File: src/rtl/nib_rr_sched.sv
// Round-robin scheduler feeding one shared nibble datapath stage through valid/ready.
// Optional transfer abort on a stalled datapath: define NIB_RR_SCHED_TIMEOUT_EN.
module nib_rr_sched #(
   parameter int NREQ    = 4,
   parameter int W       = 4,
   parameter int GAP     = 2,
   parameter int TIMEOUT = 15
) (
   input  logic                clk,
   input  logic                rst,
   input  logic [NREQ-1:0]     req,
   input  logic [NREQ*W-1:0]   data_in,
   output logic [NREQ-1:0]     grant,
   output logic                dp_valid,
   input  logic                dp_ready,
   output logic [W-1:0]        dp_data,
   output logic [2:0]          dp_src,
   output logic                busy,
   output logic [7:0]          xfer_cnt,
   output logic                timeout
);

   typedef enum logic [1:0] {S_IDLE, S_SEND, S_GAP} state_t;

   localparam logic [3:0] GAP_LOAD = (GAP > 0) ? 4'(GAP - 1) : 4'd0;

   state_t      state;
   logic [2:0]  last;
   logic [3:0]  gap_cnt;
   logic        found;
   logic [2:0]  win;
   logic        xfer;
   logic        abort;
   logic        end_send;

   // First requester after the last winner, wrapping modulo NREQ.
   always_comb begin
      found = 1'b0;
      win   = 3'd0;
      for (int k = 1; k <= NREQ; k++) begin
         if (!found && req[(int'(last) + k) % NREQ]) begin
            found = 1'b1;
            win   = 3'((int'(last) + k) % NREQ);
         end
      end
   end

`ifdef NIB_RR_SCHED_TIMEOUT_EN
   localparam int WAIT_W = $clog2(TIMEOUT + 1);
   logic [WAIT_W-1:0] wait_cnt;
   logic              timeout_r;

   assign timeout = timeout_r;
   assign abort   = (state == S_SEND) && !dp_ready &&
                    (wait_cnt == WAIT_W'(TIMEOUT - 1));
`else
   assign timeout = 1'b0;
   assign abort   = 1'b0;
`endif

   assign xfer     = (state == S_SEND) && dp_ready;
   assign end_send = xfer || abort;

   always_ff @(posedge clk) begin
      if (!rst) begin
         state    <= S_IDLE;
         last     <= 3'(NREQ - 1);
         gap_cnt  <= 4'd0;
         grant    <= '0;
         dp_valid <= 1'b0;
         dp_data  <= '0;
         dp_src   <= 3'd0;
         busy     <= 1'b0;
         xfer_cnt <= 8'd0;
`ifdef NIB_RR_SCHED_TIMEOUT_EN
         wait_cnt  <= '0;
         timeout_r <= 1'b0;
`endif
      end else begin
`ifdef NIB_RR_SCHED_TIMEOUT_EN
         timeout_r <= abort;
`endif
         case (state)
            S_IDLE: begin
               if (found) begin
                  dp_data  <= data_in[int'(win)*W +: W];
                  dp_src   <= win;
                  grant    <= NREQ'(1) << win;
                  dp_valid <= 1'b1;
                  busy     <= 1'b1;
                  state    <= S_SEND;
`ifdef NIB_RR_SCHED_TIMEOUT_EN
                  wait_cnt <= '0;
`endif
               end
            end
            S_SEND: begin
               if (end_send) begin
                  dp_valid <= 1'b0;
                  grant    <= '0;
                  last     <= dp_src;
                  if (GAP > 0) begin
                     state   <= S_GAP;
                     gap_cnt <= GAP_LOAD;
                  end else begin
                     state <= S_IDLE;
                     busy  <= 1'b0;
                  end
               end
`ifdef NIB_RR_SCHED_TIMEOUT_EN
               else begin
                  wait_cnt <= wait_cnt + 1'b1;
               end
`endif
               if (xfer)
                  xfer_cnt <= xfer_cnt + 8'd1;
            end
            S_GAP: begin
               if (gap_cnt == 4'd0) begin
                  state <= S_IDLE;
                  busy  <= 1'b0;
               end else begin
                  gap_cnt <= gap_cnt - 4'd1;
               end
            end
            default: begin
               state <= S_IDLE;
               busy  <= 1'b0;
            end
         endcase
      end
   end

endmodule

File: config.mk
export PLATFORM = ihp-sg13g2
export DESIGN_NAME = nib_rr_sched
export DESIGN_NICKNAME = d
export VERILOG_FILES = /design/src/rtl/nib_rr_sched.sv
export SDC_FILE = /design/constraint.sdc
export NUM_CORES = 1
export LEC_CHECK = 0
export BUFFER_PORTS_ARGS = -buffer_cell sg13g2_buf_2
export CAP_MARGIN = 20
export CELL_PAD_IN_SITES_DETAIL_PLACEMENT = 1
export CELL_PAD_IN_SITES_GLOBAL_PLACEMENT = 1
export CORE_ASPECT_RATIO = 1.2
export CORE_MARGIN = 17
export CORE_UTILIZATION = 45
export CTS_BUF_LIST = sg13g2_buf_8 sg13g2_buf_16
export CTS_CLUSTER_DIAMETER = 50
export DETAILED_ROUTE_END_ITERATION = 7
export PLACE_DENSITY_LB_ADDON = 0.1
export SLEW_MARGIN = 20
export SYNTH_ARGS = -nofsm -noshare
export SYNTH_HDL_FRONTEND = slang
export SYNTH_SLANG_ARGS = --single-unit
export TNS_END_PERCENT = 10
File: constraint.sdc
create_clock -name clk -period 3.3 [get_ports clk]
set_clock_uncertainty 0.2 [all_clocks]
set_input_delay 0.33 -clock clk [delete_from_list [all_inputs] [get_ports clk]]
set_output_delay 0.33 -clock clk [all_outputs]
set_load 0.02 [all_outputs]
# After elaboration in Yosys (flattened, before gate mapping)
# Cells that the tools add are included.
# classes
magnitude_cmp	4
mux	35
add_sub_neg	6
shift	2
bitwise_logic	5
n_eq_ne	6
div_mod_pow	0
reduce_logical	21
multipliers	0
# op_table
operator	n
3-bit by 4-bit less-than comparator with 1-bit output (second input constant)	4
4-bit 2-to-1 mux	4
4-bit case mux with 2 select lines	2
16-bit by 6-bit variable part select with 4-bit output	1
1-bit 2-to-1 mux	15
3-bit 2-to-1 mux	4
3-bit AND reduction	4
8-bit by 1-bit adder with 8-bit output (second input constant)	1
1-bit binary-select mux with 2-bit select	4
2-bit inequality test (second input constant)	4
2-bit OR reduction	4
2-bit 2-to-1 mux	3
2-bit case mux with 3 select lines	1
2-bit by 1-bit adder with 2-bit output (second input constant)	2
2-bit adder (second input constant)	2
1-bit bitwise AND (first input constant)	4
1-bit logical AND	4
4-bit zero test	1
2-bit AND reduction	2
2-bit nonzero test	2
1-bit by 3-bit left shift with 4-bit output (first input constant)	1
4-bit by 1-bit subtractor with 4-bit output (second input constant)	1
1-bit zero test	3
1-bit case mux with 3 select lines	1
other kinds (5)	5
# totals
word_cells	88
n_memories	0
output_inout_bits	22
register_bits	29
inputBits	23
ramBits	0
latchBits	0
romBits	0

# Depth between registers and ports, before layout
# Gate-level depths: netlist (run 1).
# logic_depth
ltp_word	19
depth_mapped	7
mapped_depth_nobuf	6

# Least setup slack after synthesis (run 1)
# No wires, ideal clock.
# synth_timing
path_kind	input to register
from	input req[0]
to	register dp_data[0]
path_buffers	1
arrival_ns	0.994
setup_time_ns	0.126
t_required_ns	2.974
slack_ns	1.980
path_stages	7
cell_sequence	or2_1 > nand3_1 > nand4_1 > buf_2 > mux4_1 > nand2_1 > a21oi_1
# synth_via
elab_chain_len	14
elab_cells_between_ends	28
classes_between	shift: 1; mux: 20; reduce/logical: 7
# synth_lines
item	line_no	text
start, declared	11	input logic [NREQ-1:0] req,
1-bit binary-select mux with 2-bit select	41	if (!found && req[(int'(last) + k) % NREQ]) begin
1-bit 2-to-1 mux (not written as such) (2 in a row)	41	
1-bit 2-to-1 mux	41	
1-bit zero test	41	
1-bit logical AND	41	
1-bit 2-to-1 mux	41	
1-bit zero test	41	
1-bit logical AND	41	
1-bit 2-to-1 mux	41	
1-bit zero test	41	
1-bit logical AND	41	
3-bit 2-to-1 mux or 1-bit 2-to-1 mux (tied branches)	41	
16-bit by 6-bit variable part select with 4-bit output or 2-bit AND reduction (tied branches)	--	
end signal, assigned	86	dp_data <= data_in[int'(win)*W +: W];
end, declared	16	output logic [W-1:0] dp_data,
# Several ways; a longest one is shown, not always the timed one. The select of a mux whose other input is x is not followed.
# A chain may end at the register's enable or synchronous reset.

# Worst setup path after layout (run 1)
# layout_timing
from	input req[1]
to	register dp_data[3]
# The elaborated chain is that of the path after synthesis.

==> flow_summary.toml, run 1 <==
[drt]
wl_metal3_um = 2060
antenna_left = 0
num_vias = 1195
initialDrtViolationCount = 62
vias_per_cell = 5.31
drc = 0
drtPass1Iterations = 4
wirelength_um = 5640
wl_per_cell_um = 25.0
wl_metal2_um = 3570
wl_metal4_um = 8

[logic_synthesis]
netlist.area_leader.share = 0.513
ys_ff_latch = 28
synth_cell_types = 31
avgSynthCellArea_um2 = 17.5
yosys_warnings = 1
seq_area_frac_synth = 0.513
synth.area.top_cells = "dfrbpq_1, nand2_1, mux4_1"
synthesis.instances = 153
synth_ff_type = "dfrbpq_1"
yosys.area.top_type = "dfrbpq_1"
syn_area_um2 = 2670

[power]
power_density_nw_per_um2 = 236
peakVddDrop_uv = 1280
p_leak_nw = 132
power_uw = 782

[grt]
grt_max_degree = 9
first_global_vias = 1304
grt_use_total = 0.0666
grt_pass1_wl_um = 8870
overflow = 0
antenna_found_initial = 0

[outcome]
status = "completed"

[die]
start_util = 0.484
fp-row-count = 21
nWellTaps = 0
die_height_um = 118
fp.dieW_um = 104
ios = 45
dieArea_um2 = 12400
coreArea_um2 = 5520

[timing]
setup_viol = 0
relSlewSlack = 0.800
setup_tns_ps = 0
period_minus_slack_ps = 1660
finalCritPeriodShare = 0.502
drv_fanout = 0
finalMaxSlewViolations = 0
hold_violations = 0
tightest_slew_ps = 502
max_freq_mhz = 604
rsz0062_at_grt = "no"

[flow_run]
maxCapViolations = 0

[final_layout]
layout.nets = 250
final_cell_mix = "buf_2, dfrbpq_1, tiehi"
drive_above_1_share = 0.227
fillers = 380
design_area_um2 = 3310
final_common_cell = "buf_2"
diodes = 0
area_growth_pct = 24.0

[clock_tree]
cts_buffers = 5
clkTransAtPathRegs_ps = 30
cts_root_buf = "buf_8"
clock-sinks = 28
hold_buffers = 0
post-cts-setup-buffers = 0
clk_path_buf_depth = 2
tritoncts = "built"
clkLatencyLatePin_ps = 140
htreeDepth = 2
cts_resized = 0

[setup_path]
timing.rr.end = "dp_data[2]"
end_kind = "flip-flop"
crit_path_start_kind = "input port"
cp.required_ps = 3120
crit_type = "input port to flip-flop"
r2r-start = "last[1]"
critPathMaxFanout = 7
arrival_ps = 1480
r2r_slack_ps = 1670
reg2reg_depth = 6

[placement]
place_area_um2 = 3200
routabilityCongestion = 0.558
port_buffers = 42
dp_hpwl_um = 4660

[worst_hold_path]
whs_endpoint = "gap_cnt[3]"
min_from = "gap_cnt[3]"
holdCritPathClass = "flip-flop to flip-flop"
min_delay_path_depth = 2
-- routing by layer --
metal,global-route usage,share of wire
Metal5,0,0
Metal4,0,0.0014
Metal3,0.0868,0.36
Metal2,0.193,0.63
-- cell families (layout without fill, tap and decap cells) --
family / count (synthesis) / count (layout) / share of synthesized area
simple gates: 75 / 75 / 0.248
flops: 28 / 28 / 0.513
compound gates: 21 / 21 / 0.0719
buf+inv: 13 / 57 / 0.0475
xor+xnor: 8 / 8 / 0.0434
mux: 6 / 6 / 0.0706
other cells: 2 / 30 / 0.00543
-- worst max-delay path by stage --
| stage | from | end | depth (start not counted) |
|---|---|---|---|
| global placement | req[0] | dp_data[0] | 7 |
| finish | req[1] | dp_data[3] | 8 |
| CTS | req[1] | dp_data[3] | 8 |
| detailed placement | req[1] | dp_data[3] | 8 |
| global route | last[1] | dp_data[2] | 6 |
| floorplan | req[0] | dp_data[0] | 7 |
-- stage by stage --
stage,setup slack (ps),utilization,instances,hold slack (ps)
2_1_floorplan,1980,-,181,53.0
3_3_place_gp,1550,0.578,220,65.4
3_5_place_dp,1490,0.578,220,74.9
4_1_cts,1640,0.600,225,83.8
5_1_grt,1550,0.600,225,99.7
6_report,1640,0.600,225,82.6
-- power by group --
| group | switching (mW) | internal [mW] | total (mW) |
|---|---|---|---|
| sequential | 0.0104 | 0.481 | 0.492 |
| clock | 0.0793 | 0.112 | 0.191 |
| combinational | 0.0543 | 0.0443 | 0.0987 |
-- worst max-delay path, cell delays in order --
cell and delay, ps:
buf_2 80, nor2b_2 120, a21oi_1 60, o21ai_1 240, buf_1 260, mux4_1 280
nand2_1 50, a21oi_1 60
-- sequential cells by signal, indices dropped and copies added, names as in the netlist --
signal    cells
busy          1
dp_data       4
dp_src        2
dp_valid      1
gap_cnt       4
grant         4
last          2
state         2
xfer_cnt      8
-- cell usage after synthesis (2+ instances only) --
cell type / number
inv_1: 4
nand3b_1: 3
or2_1: 3
o21ai_1: 5
nand2_1: 22
mux4_1: 4
nand3_1: 13
mux2_1: 2
a21oi_1: 15
dfrbpq_1: 28
xnor2_1: 5
buf_4: 3
nor3_1: 3
and2_1: 5
nor2_1: 14
xor2_1: 3
nand2b_1: 4
buf_1: 4
-- layout make-up --
cell class	count	area, um2	share of cell area
Timing Repair Buffer	48	425	0.128
Clock buffer	5	118	0.0356
Tie cell	30	218	0.0657
Multi-Input combinational cell	110	1160	0.350
Sequential cell	28	1370	0.414
Inverter	4	21.8	0.00657
Note: power is estimated with default switching activity, not from simulation.
==> run 2: changes to the inputs <==
- ABC_AREA: default -> 1
- CORE_UTILIZATION: 45 -> 37
- clock period: 3.3 -> 1.5 ns (I/O delays scaled with it)
==> flow_summary.toml, run 2 <==
[power]
p_int_mw = 1.56
p_leak_nw = 223
switching_share = 0.237
pwr-share-clk = 0.209
seq_power_share = 0.550
power_mw = 2.04
peakVddDrop_uv = 12500
pwr-share-comb = 0.241
power_density_nw_per_um2 = 521
p_sw_uw = 484

[logic_synthesis]
synth_most_common_cell = "nand2_1"
seq_area_frac_synth = 0.456
synth_ff_type = "dfrbpq_1"
synth.area.top_cells = "dfrbpq_1, nand2_1, nand3_1"
ys_ff_latch = 28
synth_compound_area_frac = 0.0899
syn_area_um2 = 3010
netlist.area_leader.share = 0.456
synth_comb_area_leader = "simple AND/OR/NAND/NOR gates"
synth_xor_area_frac = 0.00966
synthSimpleGateAreaFrac = 0.352
yosys_warnings = 1
synth_cell_types = 27
yosys.area.top_type = "dfrbpq_1"
synth_commonest_cells = "nand2_1, dfrbpq_1, nor2_1, nand3_1, inv_1"
synthesis.instances = 217
avgSynthCellArea_um2 = 13.9
muxShareOfSynthArea = 0

[flow_run]
maxCapViolations = 0

[final_layout]
diodes = 0
largest_reg_flops = 8
area_growth_pct = 30.4
utilization = 0.508
final_common_cell = "buf_2"
top_register = "xfer_cnt"
fillers = 586
drive_above_1_share = 0.288
layout.nets = 338
final_cell_mix = "buf_2, nand2_1, tiehi"

[drt]
drtPass1Iterations = 4
wl_per_cell_um = 20.7
vias_per_cell = 5.01
antenna_left = 0
wl_metal3_um = 2570
wl_metal2_um = 3840
drc = 0
wl_metal4_um = 59
wirelength_um = 6480
num_vias = 1568
top_layer = "Metal4"
initialDrtViolationCount = 73

[timing]
finalMaxSlewViolations = 0
tightest_slew_ps = 187
max_freq_mhz = 642
setup_viol = 7
rsz0062_at_grt = "yes"
hold_violations = 0
drv_fanout = 0
relSlewSlack = 0.925
whs_ps = 15.3
finalCritPeriodShare = 1.04
fin_ws_ps = -58.1
period_minus_slack_ps = 1560

[die]
fp-row-count = 25
coreArea_um2 = 7710
die_height_um = 133
start_util = 0.390
ios = 45
fp.dieW_um = 116
dieArea_um2 = 15400
nWellTaps = 0

[grt]
grt_use_total = 0.0599
first_global_vias = 1695
grt_max_degree = 9
overflow = 0
grt_pass1_wl_um = 10500
antenna_found_initial = 0

[setup_path]
critPathMaxFanout = 7
slowest_delay_ps = 190
arrival_ps = 1380
cp_top_family = "simple AND/OR/NAND/NOR gates"
cp_slowest_cell = "dfrbpq_2"
crit_chain = "buf_8 > inv_8 > nand2_2 > nand2_2 > nor2_2 > buf_2 > nand2_2 > nand2_2 > nand2_2 > nand2_2 > nand2_2 > nor2_2 > buf_2 > a22oi_1 > nor2_1"
crit_type = "flip-flop to flip-flop"
end_kind = "flip-flop"
crit_path_start_kind = "flip-flop"
crit_buf_inv = 4
cp.required_ps = 1320
cpMostUsedCell = "nand2_2"

[clock_tree]
cts_root_buf = "buf_8"
clkLatencyLatePin_ps = 140
htreeDepth = 2
hold_buffers = 0
clkTransAtPathRegs_ps = 30
tritoncts = "built"
clk_path_buf_depth = 2
cts_buffers = 5
clock-sinks = 28

[placement]
port_buffers = 42
dp_hpwl_um = 5270
routabilityCongestion = 0.495

[outcome]
violations = "negative setup slack"
status = "finished with violations"

[worst_hold_path]
holdCritPathClass = "input port to flip-flop"
run 2: layout make-up:
cell class                      count  area [um2]  area share
Clock buffer                        5         118      0.0301
Inverter                           23         149      0.0380
Multi-Input combinational cell    155        1380       0.352
Sequential cell                    28        1370       0.350
Tie cell                           30         218      0.0556
Timing Repair Buffer               72         680       0.174
run 2: what timing repair did:
action,in CTS,in global routing
pin swaps,7,4
gates resized for setup,11,2
setup endpoints to repair,8,11
cloned,0,0
setup buffers,3,6
run 2: stage by stage:
step,setup TNS (ps),setup slack (ps),instance area (um2),instances
floorplan,0,101,3210,245
global placement,-22.5,-13.8,3670,299
detailed placement,-161,-38.3,3670,299
CTS,-29.8,-9.45,3860,307
global route,-1480,-189,3920,313
finish,-276,-58.1,3920,313
run 2: kinds of logic (layout without fill, tap and decap cells):
group,after synthesis,in the layout
buf+inv,32,100
xor+xnor,2,2
compound gates,29,29
other cells,2,30
simple gates,124,124
flops,28,28
run 2: worst paths after layout:
path | startpoint | end | slack [ps] | cells past startpoint
setup / recovery | last[0] | grant[3] | -60 | 15
hold / removal | rst | grant[2] | 20 | 3
setup reg to reg | last[0] | grant[3] | -60 | 15
hold reg to reg | gap_cnt[3] | gap_cnt[3] | 80 | 2
run 2: worst register-to-register path, delay by kind of cell (launching register included):
family | cells | stage delay, ps
simple gates | 10 | 680
buf+inv | 4 | 320
flops | 1 | 190
compound gates | 1 | 50
run 2: routing by layer:
metal   global-route usage  vias to the layer above
Metal5                   0                        -
Metal4                   0                        0
Metal3              0.0859                        8
Metal2               0.165                      682
Metal1                   -                      878
run 2: power groups by stage:
| stage | logic [mW] | clock network, mW | registers, mW |
|---|---|---|---|
| 2_1_floorplan | 0.256 | 0 | 1.16 |
| 3_3_place_gp | 0.428 | 0 | 1.13 |
| 3_5_place_dp | 0.436 | 0 | 1.13 |
| 4_1_cts | 0.472 | 0.442 | 1.12 |
| 5_1_grt | 0.554 | 0.471 | 1.13 |
| 6_report | 0.492 | 0.427 | 1.12 |
==> run 3: changes to the inputs <==
- CORE_UTILIZATION: 37 -> 44
- clock period: 1.5 -> 1.8 ns (I/O delays scaled with it)
==> flow_summary.toml, run 3 (same netlist as run 2, synthesis figures left out) <==
[clock_tree]
htreeDepth = 2
cts_root_buf = "buf_8"
tritoncts = "built"
clkLatencyLatePin_ps = 140
cts_buffers = 5
clkTransAtPathRegs_ps = 30
clk_path_buf_depth = 2
post-cts-setup-buffers = 0
clock-sinks = 28

[timing]
whs_ps = 22.8
finalCritPeriodShare = 0.880
setup_viol = 0
hold_violations = 0
tightest_slew_ps = 194
finalMaxSlewViolations = 0
setup_tns_ps = 0
max_freq_mhz = 631
period_minus_slack_ps = 1580
rsz0062_at_grt = "no"
relSlewSlack = 0.922
drv_fanout = 0

[outcome]
status = "completed"

[placement]
port_buffers = 42
dp_hpwl_um = 5050
routabilityCongestion = 0.486

[power]
power_density_nw_per_um2 = 441
pwr-share-clk = 0.218
peakVddDrop_uv = 5920
seq_power_share = 0.580
switching_share = 0.233
p_int_mw = 1.24
pwr-share-comb = 0.202
p_sw_uw = 377
p_leak_nw = 162

[drt]
drc = 0
vias_per_cell = 5.14
drtPass1Iterations = 4
wl_per_cell_um = 20.7
wirelength_um = 6060
num_vias = 1506
antenna_left = 0
initialDrtViolationCount = 34

[final_layout]
largest_reg_flops = 8
diodes = 0
layout.nets = 318
final_cell_mix = "buf_2, nand2_1, tiehi"
area_growth_pct = 22.0
drive_above_1_share = 0.249
top_register = "xfer_cnt"
final_common_cell = "buf_2"

[die]
fp-row-count = 23
fp.dieW_um = 109
nWellTaps = 0
dieArea_um2 = 13600
ios = 45
coreArea_um2 = 6510
start_util = 0.462
die_height_um = 125

[setup_path]
crit_path_start_kind = "flip-flop"
cp.required_ps = 1630
crit_type = "flip-flop to flip-flop"
critPathMaxFanout = 8
end_kind = "flip-flop"
arrival_ps = 1410

[grt]
grt_max_degree = 9
antenna_found_initial = 0
grt_use_total = 0.0648
grt_pass1_wl_um = 10000
first_global_vias = 1615
overflow = 0

[flow_run]
maxCapViolations = 0

[worst_hold_path]
holdCritPathClass = "input port to flip-flop"
==> run 3: critical path: stages (launching register included) <==
cell and delay (ps):
dfrbpq_2 260, inv_8 50, nor2_2 70, nor2_2 40, nand2_1 60, nand2_1 100
nand2_1 80, nand2_2 70, nand2_2 40, nand2_2 90, buf_1 140, nand3_1 50
nand3_1 80, nor2b_1 80, nor2_1 40
==> run 3: through the flow <==
stage          setup slack, ps  power [mW]  cells   util  instance area [um2]
5_1_grt                   36.6        1.70    293  0.564                 3670
3_3_place_gp               145        1.27    288  0.545                 3550
3_5_place_dp               120        1.28    288  0.545                 3550
6_report                   215        1.62    293  0.564                 3670
2_1_floorplan              401        1.18    245      -                 3210
4_1_cts                    114        1.63    293  0.563                 3670
==> run 3: power by group through the flow <==
stage	registers [mW]	logic (mW)	clock network (mW)
2_1_floorplan	0.964	0.213	0
3_5_place_dp	0.946	0.332	0
6_report	0.939	0.328	0.352
5_1_grt	0.943	0.375	0.379
3_3_place_gp	0.946	0.326	0
4_1_cts	0.938	0.334	0.360
==> run 3: final timing paths <==
kind | startpoint | endpoint | slack (ps) | cells after the start
worst min register to register | gap_cnt[3] | gap_cnt[3] | 80 | 2
worst max register to register | last[0] | dp_data[2] | 220 | 14
worst max-delay path | last[0] | dp_data[2] | 220 | 14
worst min-delay path | rst | gap_cnt[3] | 20 | 3
==> run 3: cell type report <==
type,instances,area [um2]
tie cells,30,218
clock buffers,5,118
flip-flops and latches,28,1370
repair buffers,52,454
inverters,23,147
multi-input cells,155,1360
fillers,495,2840
==> run 3: metal layers <==
layer	routed length, um	track usage	share of wire	vias up
Metal4	50	0	0.0082	0
Metal3	2400	0.0903	0.40	18
Metal2	3610	0.182	0.59	651
Metal5	0	0	0	-
Metal1	-	-	-	837
==> run 3: timing repair <==
item	CTS	global route
resized for setup	0	1
hold buffers	0	0
setup endpoints to repair	0	4
endpoints found under the hold margin	0	0
